File: config.mk
export PLATFORM = asap7
export DESIGN_NAME = tbox_grid
export DESIGN_NICKNAME = d
export VERILOG_FILES = /design/src/rtl/tbox_pkg.sv /design/src/rtl/tbox_line_scan.sv /design/src/rtl/tbox_grid.sv
export SDC_FILE = /design/constraint.sdc
export NUM_CORES = 1
export LEC_CHECK = 0
export BUFFER_PORTS_ARGS = -buffer_cell BUFx2_ASAP7_75t_R
export CORE_MARGIN = 1
export CORE_UTILIZATION = 25
export CORNER = BC
export CTS_CLUSTER_DIAMETER = 10
export DETAILED_ROUTE_END_ITERATION = 12
export GPL_TIMING_DRIVEN = 0
export PLACE_DENSITY_LB_ADDON = 0.1
export SYNTH_ARGS = -nofsm -noshare
export SYNTH_HDL_FRONTEND = slang
export SYNTH_SLANG_ARGS = --single-unit
export TNS_END_PERCENT = 10
File: constraint.sdc
# times in ps, capacitances in fF
create_clock -name clk -period 690 [get_ports clk]
set_input_delay 0 -clock clk [delete_from_list [all_inputs] [get_ports clk]]
set_output_delay 0 -clock clk [all_outputs]
set_load 3 [all_outputs]
File: src/rtl/tbox_pkg.sv
// tbox_pkg -- shared definitions for the tic-tac-toe style grid block.
//   game_state encodings : GS_PLAY, GS_XWIN, GS_OWIN, GS_DRAW
//   FSM state encoding   : state_t with ST_PLAY, ST_CHECK, ST_OVER
//   scan directions      : dir_t (horizontal, vertical, diagonal, anti-diagonal)
package tbox_pkg;

   localparam logic [1:0] GS_PLAY = 2'b00;
   localparam logic [1:0] GS_XWIN = 2'b01;
   localparam logic [1:0] GS_OWIN = 2'b10;
   localparam logic [1:0] GS_DRAW = 2'b11;

   // FSM states kept as plain constants so the encoding is stable on the
   // fsm_state debug port.
   typedef logic [1:0] state_t;
   localparam state_t ST_PLAY  = 2'd0;
   localparam state_t ST_CHECK = 2'd1;
   localparam state_t ST_OVER  = 2'd2;

   // Scan order is the enum order: H, V, D, A.
   typedef enum logic [1:0] {
      DIR_H = 2'd0,
      DIR_V = 2'd1,
      DIR_D = 2'd2,
      DIR_A = 2'd3
   } dir_t;

   localparam logic SYM_X = 1'b1;

endpackage

File: src/rtl/tbox_line_scan.sv
// tbox_line_scan -- combinational evaluation of one scan offset.
// Given the scan direction, the signed offset along it, the placed cell
// (1-based row/col) and the board, decides whether the offset cell is on the
// board, occupied and carries the placed symbol, and returns the next run
// count (incremented on a hit, cleared otherwise).
//   dir      : scan direction
//   offset   : signed offset along the direction, -(K-1)..+(K-1)
//   prow/pcol: 1-based coordinates of the placed cell
//   psym     : placed symbol (1=X, 0=O)
//   valid    : cell occupied flags, index (row-1)*N+(col-1)
//   symbol   : cell symbols
//   run_cur  : current run count
//   run_next : run count after this offset
module tbox_line_scan
   import tbox_pkg::*;
#(
   parameter int N = 3,
   parameter int K = 3
) (
   input  dir_t                     dir,
   input  logic signed [3:0]        offset,
   input  logic [$clog2(N+1)-1:0]   prow,
   input  logic [$clog2(N+1)-1:0]   pcol,
   input  logic                     psym,
   input  logic [N*N-1:0]           valid,
   input  logic [N*N-1:0]           symbol,
   input  logic [$clog2(K+1)-1:0]   run_cur,
   output logic [$clog2(K+1)-1:0]   run_next
);

   localparam int IW  = $clog2(N*N);
   localparam int RCW = $clog2(K+1);

   logic signed [5:0] pr, pc, off, r, c;
   logic              on_board;
   logic              hit;
   logic [IW-1:0]     idx;
   int                lin;

   always_comb begin
      // 0-based placed coordinates and a sign-extended offset; 6 bits covers
      // -7..14 for every legal N and K.
      pr  = $signed({2'b00, 4'(prow)}) - 6'sd1;
      pc  = $signed({2'b00, 4'(pcol)}) - 6'sd1;
      off = {{2{offset[3]}}, offset};
      r   = pr;
      c   = pc;
      case (dir)
         DIR_H:   begin r = pr;       c = pc + off; end
         DIR_V:   begin r = pr + off; c = pc;       end
         DIR_D:   begin r = pr + off; c = pc + off; end
         DIR_A:   begin r = pr + off; c = pc - off; end
         default: begin r = pr;       c = pc;       end
      endcase
      on_board = (r >= 6'sd0) && (r < 6'(N)) && (c >= 6'sd0) && (c < 6'(N));
      lin      = int'(r) * N + int'(c);
      idx      = IW'(lin);
      // idx is only meaningful when on_board holds.
      hit      = on_board && valid[idx] && (symbol[idx] == psym);
      run_next = hit ? run_cur + RCW'(1) : '0;
   end

endmodule

File: src/rtl/tbox_grid.sv
// tbox_grid -- N x N tic-tac-toe style board with K-in-a-row win detection.
// Moves are accepted in PLAY; each accepted move is followed by a CHECK phase
// that walks the four lines through the placed cell one offset per cycle.
//   clk, reset_n    : clock, synchronous active-low reset
//   new_game        : synchronous board clear (wins over move_req)
//   move_req/row/col: move request with 1-based coordinates
//   ready           : high only in PLAY
//   move_ack/err    : registered one-cycle response pulses
//   valid/symbol    : board state, index (row-1)*N+(col-1), 1=X 0=O
//   turn            : symbol of the next move (X first)
//   move_count      : occupied cell count
//   game_state      : 00 playing, 01 X wins, 10 O wins, 11 draw
//   fsm_state       : current FSM state (debug)
//
// Handshake: a move transfers on a rising edge where move_req=1 and ready=1;
// the outcome appears as exactly one of move_ack/move_err in the following
// cycle. move_req while ready=0 is ignored in CHECK; in OVER every request is
// answered with move_err. new_game in the same cycle drops the move silently.
module tbox_grid
   import tbox_pkg::*;
#(
   parameter  int N     = 3,
   parameter  int K     = 3,
   localparam int RW    = $clog2(N+1),
   localparam int CELLS = N*N,
   localparam int MCW   = $clog2(CELLS+1)
) (
   input  logic             clk,
   input  logic             reset_n,
   input  logic             new_game,
   input  logic             move_req,
   input  logic [RW-1:0]    row,
   input  logic [RW-1:0]    col,
   output logic             ready,
   output logic             move_ack,
   output logic             move_err,
   output logic [CELLS-1:0] valid,
   output logic [CELLS-1:0] symbol,
   output logic             turn,
   output logic [MCW-1:0]   move_count,
   output logic [1:0]       game_state,
   output logic [1:0]       fsm_state
);

   localparam int IW  = $clog2(CELLS);
   localparam int RCW = $clog2(K+1);
   localparam logic signed [3:0] OFF_MIN = 4'(1 - K);
   localparam logic signed [3:0] OFF_MAX = 4'(K - 1);

   state_t            state_q;
   logic [CELLS-1:0]  valid_q, symbol_q;
   logic              turn_q;
   logic [MCW-1:0]    count_q;
   logic [1:0]        gs_q;
   logic              ack_q, err_q;
   logic [RW-1:0]     prow_q, pcol_q;
   logic              psym_q;
   dir_t              dir_q, dir_nx;
   logic signed [3:0] off_q;
   logic [RCW-1:0]    run_q, run_nx;

   logic              row_ok, col_ok, accept;
   logic [IW-1:0]     mv_idx;
   int                mv_lin;

   // Move decode: coordinates in range and target cell empty.
   always_comb begin
      row_ok = (row != '0) && (row <= RW'(N));
      col_ok = (col != '0) && (col <= RW'(N));
      mv_lin = (int'(row) - 1) * N + int'(col) - 1;
      mv_idx = IW'(mv_lin);
      accept = row_ok && col_ok && !valid_q[mv_idx];
   end

   always_comb begin
      dir_nx = DIR_H;
      case (dir_q)
         DIR_H:   dir_nx = DIR_V;
         DIR_V:   dir_nx = DIR_D;
         DIR_D:   dir_nx = DIR_A;
         default: dir_nx = DIR_H;
      endcase
   end

   tbox_line_scan #(.N(N), .K(K)) u_scan (
      .dir      (dir_q),
      .offset   (off_q),
      .prow     (prow_q),
      .pcol     (pcol_q),
      .psym     (psym_q),
      .valid    (valid_q),
      .symbol   (symbol_q),
      .run_cur  (run_q),
      .run_next (run_nx)
   );

   always_ff @(posedge clk) begin
      if (!reset_n || new_game) begin
         state_q  <= ST_PLAY;
         valid_q  <= '0;
         symbol_q <= '0;
         turn_q   <= SYM_X;
         count_q  <= '0;
         gs_q     <= GS_PLAY;
         ack_q    <= 1'b0;
         err_q    <= 1'b0;
         prow_q   <= '0;
         pcol_q   <= '0;
         psym_q   <= 1'b0;
         dir_q    <= DIR_H;
         off_q    <= OFF_MIN;
         run_q    <= '0;
      end else begin
         ack_q <= 1'b0;
         err_q <= 1'b0;
         case (state_q)
            ST_PLAY: begin
               if (move_req) begin
                  if (accept) begin
                     valid_q[mv_idx]  <= 1'b1;
                     symbol_q[mv_idx] <= turn_q;
                     turn_q           <= ~turn_q;
                     count_q          <= count_q + MCW'(1);
                     ack_q            <= 1'b1;
                     prow_q           <= row;
                     pcol_q           <= col;
                     psym_q           <= turn_q;
                     dir_q            <= DIR_H;
                     off_q            <= OFF_MIN;
                     run_q            <= '0;
                     state_q          <= ST_CHECK;
                  end else begin
                     err_q <= 1'b1;
                  end
               end
            end
            ST_CHECK: begin
               if (run_nx == RCW'(K)) begin
                  // Early exit as soon as the run reaches K.
                  gs_q    <= (psym_q == SYM_X) ? GS_XWIN : GS_OWIN;
                  state_q <= ST_OVER;
               end else if (off_q == OFF_MAX) begin
                  if (dir_q == DIR_A) begin
                     if (count_q == MCW'(CELLS)) begin
                        gs_q    <= GS_DRAW;
                        state_q <= ST_OVER;
                     end else begin
                        state_q <= ST_PLAY;
                     end
                  end else begin
                     // New direction: run restarts from zero.
                     dir_q <= dir_nx;
                     off_q <= OFF_MIN;
                     run_q <= '0;
                  end
               end else begin
                  off_q <= off_q + 4'sd1;
                  run_q <= run_nx;
               end
            end
            ST_OVER: begin
               if (move_req) err_q <= 1'b1;
            end
            default: state_q <= ST_PLAY;
         endcase
      end
   end

   assign ready      = (state_q == ST_PLAY);
   assign move_ack   = ack_q;
   assign move_err   = err_q;
   assign valid      = valid_q;
   assign symbol     = symbol_q;
   assign turn       = turn_q;
   assign move_count = count_q;
   assign game_state = gs_q;
   assign fsm_state  = state_q;

endmodule

==> results of run 1 <==
[stage by stage]
step | instances | power (mW) | hold WS, ps | instance area, um2
finish | 578 | 0.290 | 1.15 | 57.7
global route | 578 | 0.299 | 0.814 | 57.7
CTS | 578 | 0.292 | 0.541 | 57.7
detailed placement | 552 | 0.200 | 19.0 | 54.9
global placement | 552 | 0.200 | 19.0 | 54.9
floorplan | 414 | 0.186 | 0.129 | 49.3
[cells by family (layout without fill, tap and decap cells)]
group | Yosys count | count (layout) | share of synthesized area
fa+ha+maj | 7 | 7 | 0.0290
compound gates | 100 | 100 | 0.241
buf+inv | 80 | 142 | 0.0934
xor+xnor | 28 | 28 | 0.0928
flops | 42 | 42 | 0.248
simple gates | 157 | 157 | 0.296
[cell usage in the layout, fill, tap and decap left out, types with 7 or more instances in the layout]
master | netlist | layout
INVx1 | 57 | 57
NAND2x1 | 35 | 35
AO21x1 | 26 | 26
OA211x2 | 24 | 24
BUFx2 | 11 | 65
FAx1 | 7 | 7
AND3x1 | 18 | 18
AND4x1 | 12 | 12
AND2x2 | 33 | 33
AOI21x1 | 13 | 13
XNOR2x2 | 17 | 17
OR3x1 | 18 | 18
OR4x1 | 12 | 12
DFFHQNx1 | 42 | 42
OA21x2 | 13 | 13
NOR2x1 | 11 | 11
[registers in the layout, summed over array words and instances (netlist names)]
| signal | count |
|---|---|
| symbol | 9 |
| valid | 9 |
| move_count | 4 |
| off_q | 4 |
| dir_q | 2 |
| fsm_state | 2 |
| game_state | 2 |
| pcol_q | 2 |
| prow_q | 2 |
| run_q | 2 |
| move_ack | 1 |
| move_err | 1 |
| psym_q | 1 |
| turn | 1 |
[final cells by class]
| class | count | share of cell area |
|---|---|---|
| repair buffers | 54 | 0.0682 |
| flip-flops and latches | 42 | 0.212 |
| well taps | 102 | 0.0515 |
| inverters | 59 | 0.0452 |
| clock buffers | 7 | 0.0240 |
| plain buffers | 21 | 0.0346 |
| multi-input cells | 292 | 0.563 |
| clock inverters | 1 | 0.00126 |
[layer usage]
layer	vias to the layer above	global-route usage	part of all wire
M7	-	0	0
M3	139	0.118	0.50
M4	33	0.0109	0.043
M5	0	0.0140	0.024
M2	2150	0.133	0.44
M1	1528	-	-
M6	0	0	0
[critical path, stage by stage (launching register included)]
cell and delay, ps:
DFFHQNx1 40, BUFx6f 18, BUFx2 26, NOR2x1 12
XNOR2x2 27, FAx1 16, INVx1 14, FAx1 52
AO21x1 29, AND2x2 19, XNOR2x2 21, XNOR2x2 27
FAx1 99, INVx1 42, AO21x1 23, AND4x1 23
AO21x1 12, OA33x2 25, XNOR2x1 19, AND5x1 39
OA21x2 20, OA21x2 15
[where the power goes]
group | total, mW | internal [mW] | switching, mW
clock network | 0.0925 | 0.0566 | 0.0359
logic | 0.103 | 0.0492 | 0.0538
registers | 0.0946 | 0.0932 | 0.00140
total | 0.290 | 0.199 | 0.0911
[final timing paths]
| check | endpoint | depth (start not counted) | slack (ps) | from |
|---|---|---|---|---|
| hold / removal | pcol_q[1] | 4 | 1 | col[1] |
| setup reg to reg | run_q[0] | 21 | 57 | off_q[0] |
| hold reg to reg | valid[3] | 1 | 39 | valid[3] |
| setup / recovery | run_q[0] | 21 | 57 | off_q[0] |
[repair_timing]
item	in CTS	in global routing
endpoints found under the hold margin	11	0
endpoints found under the setup margin	0	0
hold buffers	18	0
==> reports/summary.txt, run 1 <==
status: finished clean
skew final: 3.28 ps
Slew headroom: 0.550
DRC violations left: 0
total grt overflow: 0
Layout area overhead: 17.0%
Starting Density: 0.256
final wirelength: 1230 um
cts repair resizes: 0
synthesized area per cell: 0.119 um2
worst hold path class: primary input to flip-flop
vias in the first global route: 3524
clk slew on worst S/H paths: 22 ps
yosys warns: 1
Total GRT Usage: 0.0571
Main synth FF type: DFFHQNx1
part of the cycle the worst path needs: 0.917
layout cell share with drive strength beyond 1: 0.403
Iteration-0 DRC Markers: 44
largest net degree at the start of global routing: 15
gpl congestion: 0.542
M4 wire len: 53 um
CTS max path bufs: 2
Slew Viols, Final: 0
Max Freq: 1580 MHz
DRT M2 WL: 537 um
vias: 3850
leakage: 40.1 nW
Synth area leaders: DFFHQNx1 25%, NAND2x1 6.2%, AND2x2 5.9%
Routed WL per cell: 2.13 um
Setup WS post-layout: 57.4 ps
final core utilization: 0.300
TritonCTS Buffers: 5
endpoints failing setup: 0
M3 wire len: 610 um
Die Y: 16.0 um
Unique masters post-synth: 41
Net Count, Synth: 429
post-route ant nets: 0
Gate Count Post-Synth: 414
TNS Setup: 0 ps
Final #Nets: 490
RSZ-0062 raised after global routing: no
dominant cell type by area after synthesis: DFFHQNx1
Critical Path Fanout Max: 10
Storage cell area: 12.2 um2
global-route wire length before repair: 1880 um
Multi-input gate area: 32.5 um2
most frequent cell after synthesis: INVx1
Die X: 16.0 um
pre-CTS setup slack: 48.0 ps
Async SR Flop Fraction: 0
final antenna diode count: 0
Clk Latency, worst-skew pair: 45 ps
Top Ports: 38
HPWL after DPL: 952 um
Die Footprint: 258 um2
Yosys reg bits: 42
Yosys top cell area share: 0.248
Worst setup EP type: flip-flop
Syn Std Cell Area: 49.3 um2
Final Hold Fails: 0
post-CTS setup-driven buffer insertion count: 0
PD cells: 5030 nW/um2
Req. time, crit path: 727 ps
Max IR drop VDD: 0.00141 V
TritonCTS clock tree: done
clock tree sinks: 42
first-pass iteration count of the detailed router: 4
clk root buf: BUFx4
CTS HTree Levels: 2
crit path DAT: 670 ps
core region area: 193 um2
Max-cap violations: 0
nature of the critical path startpoint: flip-flop
via density per instance: 6.66
Worst-Margin Slew: 144 ps
sequential-to-total area share from yosys stat: 0.248
# fillers: 919
Commonest cells post-synth: 57 x INVx1, 42 x DFFHQNx1, 35 x NAND2x1
min cycle time layout: 633 ps
Site Rows: 51
kind of critical path: flip-flop to flip-flop
Port Buf Inserts: 36
Power figures use the tool's default switching activity.
==> run 2: changes to the inputs <==
CORE_ASPECT_RATIO = 1.25   (was default)
==> run 2 against run 1 <==
Maximum frequency increased by 1.3%. Critical path depth unchanged. Critical endpoint unchanged. Sequential share of layout area increased by 0.16 points. Final area decreased by 0.73%. Flip-flop and latch count unchanged. Wire length decreased by 0.65%. Via count decreased by 1.3%. Highest routed layer unchanged.
==> reports/summary.txt, run 2 (synthesis results as in run 1) <==
status: finished clean
endpoints failing setup: 0
clk slew on worst S/H paths: 21 ps
slowest cell on the critical path: FAx1
R2R Path Start: off_q[0]
first-pass iteration count of the detailed router: 3
Slew headroom: 0.542
min cycle time layout: 625 ps
clock tree sinks: 42
Site Rows: 57
TNS Setup: 0 ps
post-CTS setup-driven buffer insertion count: 0
core region area: 193 um2
sequential share of power: 0.374
PD cells: 4410 nW/um2
Req. time, crit path: 726 ps
Hold Buf Count CTS: 17
vias in the first global route: 3517
sw frac: 0.357
Top Ports: 38
combinational power share: 0.404
global-route wire length before repair: 1910 um
HPWL after DPL: 975 um
DRC violations left: 0
vias: 3801
hold depth: 5
kind of critical path: flip-flop to flip-flop
sequence of cells on the critical path: BUFx6f > BUFx2 > NOR2x1 > XNOR2x2 > FAx1 > INVx1 > FAx1 > AO21x1 > AND2x2 > XNOR2x2 > XNOR2x2 > FAx1 > INVx1 > AO21x1 > AND4x1 > AO21x1 > OA33x2 > XNOR2x1 > AND5x1 > OA21x2 > OA21x2
WHS: 2.06 ps
Hold Path Sink: game_state[1]
Clock power frac: 0.222
CTS max path bufs: 2
Slew Viols, Final: 0
Routed WL per cell: 2.07 um
Max Freq: 1600 MHz
total grt overflow: 0
Int Power: 163 uW
Layout area overhead: 16.1%
cts repair resizes: 0
largest net degree at the start of global routing: 15
Critical Path Fanout Max: 10
RSZ-0062 raised after global routing: no
Max IR drop VDD: 0.00131 V
CTS HTree Levels: 2
# fillers: 948
CP peak stage delay: 100 ps
P_sw: 90.1 uW
Worst setup EP type: flip-flop
most frequent cells in the layout: 64 x BUFx2, 57 x INVx1, 42 x DFFHQNx1
Final #Nets: 489
final wirelength: 1220 um
commonest non-fill, non-tap cell in the layout: BUFx2
Starting Density: 0.256
part of the cycle the worst path needs: 0.905
skew final: 3.95 ps
post-route ant nets: 0
TritonCTS Buffers: 5
Iteration-0 DRC Markers: 74
via density per instance: 6.45
final antenna diode count: 0
clk root buf: BUFx4
cells on worst reg2reg path: 21
reg2reg end: run_q[0]
Multi-input gate area: 32.5 um2
Worst-Margin Slew: 147 ps
TritonCTS clock tree: done
gpl congestion: 0.507
Clk Latency, worst-skew pair: 45 ps
Port Buf Inserts: 36
Die Footprint: 258 um2
Die Y: 17.7 um
leakage: 39.3 nW
Final Hold Fails: 0
Total GRT Usage: 0.0587
worst hold path class: primary input to flip-flop
layout cell share with drive strength beyond 1: 0.402
nature of the critical path startpoint: flip-flop
crit path DAT: 661 ps
Storage cell area: 12.2 um2
Max-cap violations: 0
Die X: 14.6 um
worst hold start: new_game
setup slack, reg-to-reg: 65 ps
[run 2: cell count changes in the layout (fill, tap and decap cells not counted)]
| cell | change |
|---|---|
| BUFx2 | -1 |
| BUFx24 | -2 |
| INVx3 | +1 |
| INVx5 | +1 |
[run 2: power by group through the flow]
stage	Clock, mW	Combinational (mW)	Sequential [mW]
after floorplan	0	0.0879	0.0982
after global placement	0	0.101	0.0984
after detailed placement	0	0.101	0.0984
after CTS	0.0578	0.103	0.0946
after global routing	0.0603	0.108	0.0946
final	0.0560	0.102	0.0945
[run 2: layout make-up]
cell class | count | share of cell area
inverter | 59 | 0.0456
timing repair buffer | 53 | 0.0674
multi-input combinational | 292 | 0.567
clock inverter | 3 | 0.00433
tap | 114 | 0.0580
sequential | 42 | 0.214
buffer | 21 | 0.0349
clock buffer | 5 | 0.00891
[run 2: worst max path at each step]
stage                        start  endpoint  slack, ps  depth (start not counted)
after floorplan           off_q[0]  run_q[0]        123                         21
after global placement    off_q[0]  off_q[2]         60                         21
after detailed placement  off_q[0]  off_q[2]         58                         21
after CTS                 off_q[0]  run_q[0]         60                         21
after global routing      off_q[0]  run_q[0]         36                         21
final                     off_q[0]  run_q[0]         65                         21
[run 2: layer usage]
metal,wire length [um],global-route usage,up-vias
M5,29,0.0144,0
M6,0,0,0
M4,51,0.0105,27
M3,663,0.132,138
M7,0,0,-
M1,-,-,1527
M2,477,0.125,2109
[run 2: per-stage QoR]
stage / std cells / total power, mW / worst slack, ps / cell area [um2] / utilization
floorplan: 414 / 0.186 / 123 / 49.3 / -
global placement: 564 / 0.199 / 60.3 / 55.3 / 0.287
detailed placement: 564 / 0.199 / 57.8 / 55.3 / 0.287
CTS: 589 / 0.256 / 60.0 / 57.3 / 0.297
global route: 589 / 0.263 / 35.9 / 57.3 / 0.297
finish: 589 / 0.253 / 65.4 / 57.3 / 0.297
[run 2: worst max-delay path: cells and delay by family, from the launching register on]
| family | cells | cell delay (ps) |
|---|---|---|
| adder cells (fa/ha/maj) | 3 | 163 |
| flip-flops | 1 | 40 |
| XOR/XNOR | 4 | 95 |
| AND/OR/NAND/NOR | 4 | 93 |
| AO/OA/AOI/OAI | 6 | 122 |
| buffers and inverters | 4 | 98 |
==> run 3: changes to the inputs <==
CTS_CLUSTER_DIAMETER = default   (was 10)
TNS_END_PERCENT = default   (was 10)
clock period = 574 ps   (was 690 ps; I/O delays follow)
==> run 3 against run 2 <==
Clock skew grew 0.13 ps. Global-route usage is the same. Sequential share of layout area down 0.22 points. Non-clock buffer count increased by 4. Via count down 0.89%. Combinational power grew 24%. Cell count increased by 0.68%. Worst setup slack lost 45 ps. Power rose by 22%.
==> reports/summary.txt, run 3 (synthesis results as in run 1) <==
clock tree sinks: 42
Clock power frac: 0.219
P_sw: 109 uW
post-route ant nets: 0
final antenna diode count: 0
Routed WL per cell: 2.06 um
GRT M2 Usage: 0.124
hold depth: 5
Max-cap violations: 0
leakage: 39.7 nW
Die Footprint: 258 um2
Slew Viols, Final: 0
pre-CTS setup slack: -58.2 ps
Starting Density: 0.256
part of the cycle the worst path needs: 0.964
Setup WS post-layout: 20.7 ps
RSZ-0062 raised after global routing: no
Layout area overhead: 17.3%
HPWL after DPL: 975 um
nature of the critical path startpoint: flip-flop
core region area: 193 um2
Final Hold Fails: 0
Port Buf Inserts: 36
Die X: 14.6 um
final wirelength: 1220 um
Top Ports: 38
Req. time, crit path: 608 ps
Die Y: 17.7 um
min cycle time layout: 553 ps
Max Freq: 1810 MHz
combinational power share: 0.411
M3 usage: 0.132
Slew headroom: 0.777
Iteration-0 DRC Markers: 75
CTS max path bufs: 2
M4 capacity usage during global routing: 0.0105
worst hold path class: primary input to flip-flop
gpl congestion: 0.507
first-pass iteration count of the detailed router: 3
Worst setup EP type: flip-flop
WHS: 1.58 ps
global-route wire length before repair: 1910 um
PD cells: 5310 nW/um2
Site Rows: 57
Max IR drop VDD: 0.00157 V
vias in the first global route: 3531
CTS HTree Levels: 2
DRC violations left: 0
via density per instance: 6.35
TritonCTS clock tree: done
status: finished clean
Clk Latency, worst-skew pair: 45 ps
sw frac: 0.356
crit path DAT: 587 ps
Critical Path Fanout Max: 10
Total GRT Usage: 0.0587
commonest non-fill, non-tap cell in the layout: BUFx2
most frequent cells in the layout: 63 x BUFx2, 57 x INVx1, 42 x DFFHQNx1
clk slew on worst S/H paths: 21 ps
endpoints failing setup: 0
Int Power: 198 uW
Final #Nets: 493
vias: 3767
sequential share of power: 0.370
grt peak-use layer: M3
kind of critical path: flip-flop to flip-flop
cells on worst reg2reg path: 22
TritonCTS Buffers: 5
skew final: 4.08 ps
layout cell share with drive strength beyond 1: 0.411
Worst-Margin Slew: 71.3 ps
total grt overflow: 0
clk root buf: BUFx4
largest net degree at the start of global routing: 15
[run 3: final cells by class]
class	count	area, um2
Multi-Input combinational cell	292	32.7
Timing Repair Buffer	58	4.30
Tap cell	114	3.32
Inverter	59	2.61
Fill cell	953	135
Clock inverter	3	0.248
Buffer	20	1.95
Clock buffer	5	0.510
Sequential cell	42	12.2
[run 3: per-layer routing]
metal  up-vias  part of all wire  routed length, um
M5           0             0.024                 29
M2        2082              0.40                482
M7           -                 0                  0
M3         125              0.54                663
M6           0                 0                  0
M4          25             0.036                 44
M1        1535                 -                  -
[run 3: stage by stage]
step / util / power (mW) / instances / TNS [ps] / instance area, um2
2_1_floorplan: - / 0.224 / 414 / 0 / 49.3
4_1_cts: 0.298 / 0.309 / 591 / 0 / 57.5
3_3_place_gp: 0.287 / 0.240 / 564 / -562 / 55.3
3_5_place_dp: 0.287 / 0.240 / 564 / -600 / 55.3
5_1_grt: 0.300 / 0.320 / 593 / 0 / 57.9
6_report: 0.300 / 0.307 / 593 / 0 / 57.9
[run 3: worst paths after layout]
path                               start             to  slack [ps]
worst min-delay path            new_game  game_state[1]           2
worst max register to register  off_q[0]       off_q[0]          21
worst min register to register  valid[3]       valid[3]          40
worst max-delay path            off_q[0]       off_q[0]          21
[run 3: power by group through the flow]
stage | clock network, mW | registers (mW) | logic, mW
2_1_floorplan | 0 | 0.118 | 0.106
3_3_place_gp | 0 | 0.118 | 0.121
3_5_place_dp | 0 | 0.118 | 0.121
4_1_cts | 0.0695 | 0.114 | 0.125
5_1_grt | 0.0724 | 0.114 | 0.133
6_report | 0.0672 | 0.114 | 0.126
[run 3: repair_timing]
item                                    in CTS  in global routing
endpoints found under the setup margin      12                 12
pin swaps                                    1                  4
setup buffers                                2                  3
hold endpoints to repair                    11                  0
gates resized for setup                      0                  4
hold buffers                                17                  0
[run 3: worst max-delay path, cell delays in order (launching register included)]
cell	delay, ps
DFFHQNx1	40
BUFx6f	18
BUFx4f	19
NOR2x1	10
XNOR2x2	27
FAx1	15
INVx1	12
FAx1	43
AO21x2	24
AND2x2	16
XNOR2x2	21
XNOR2x2	23
FAx1	21
OR3x1	28
OA211x2	28
AO32x1	26
XNOR2x1	20
OR3x1	22
OA33x2	31
XNOR2x1	21
AND5x2	26
OR5x1	37
AOI21x1	9
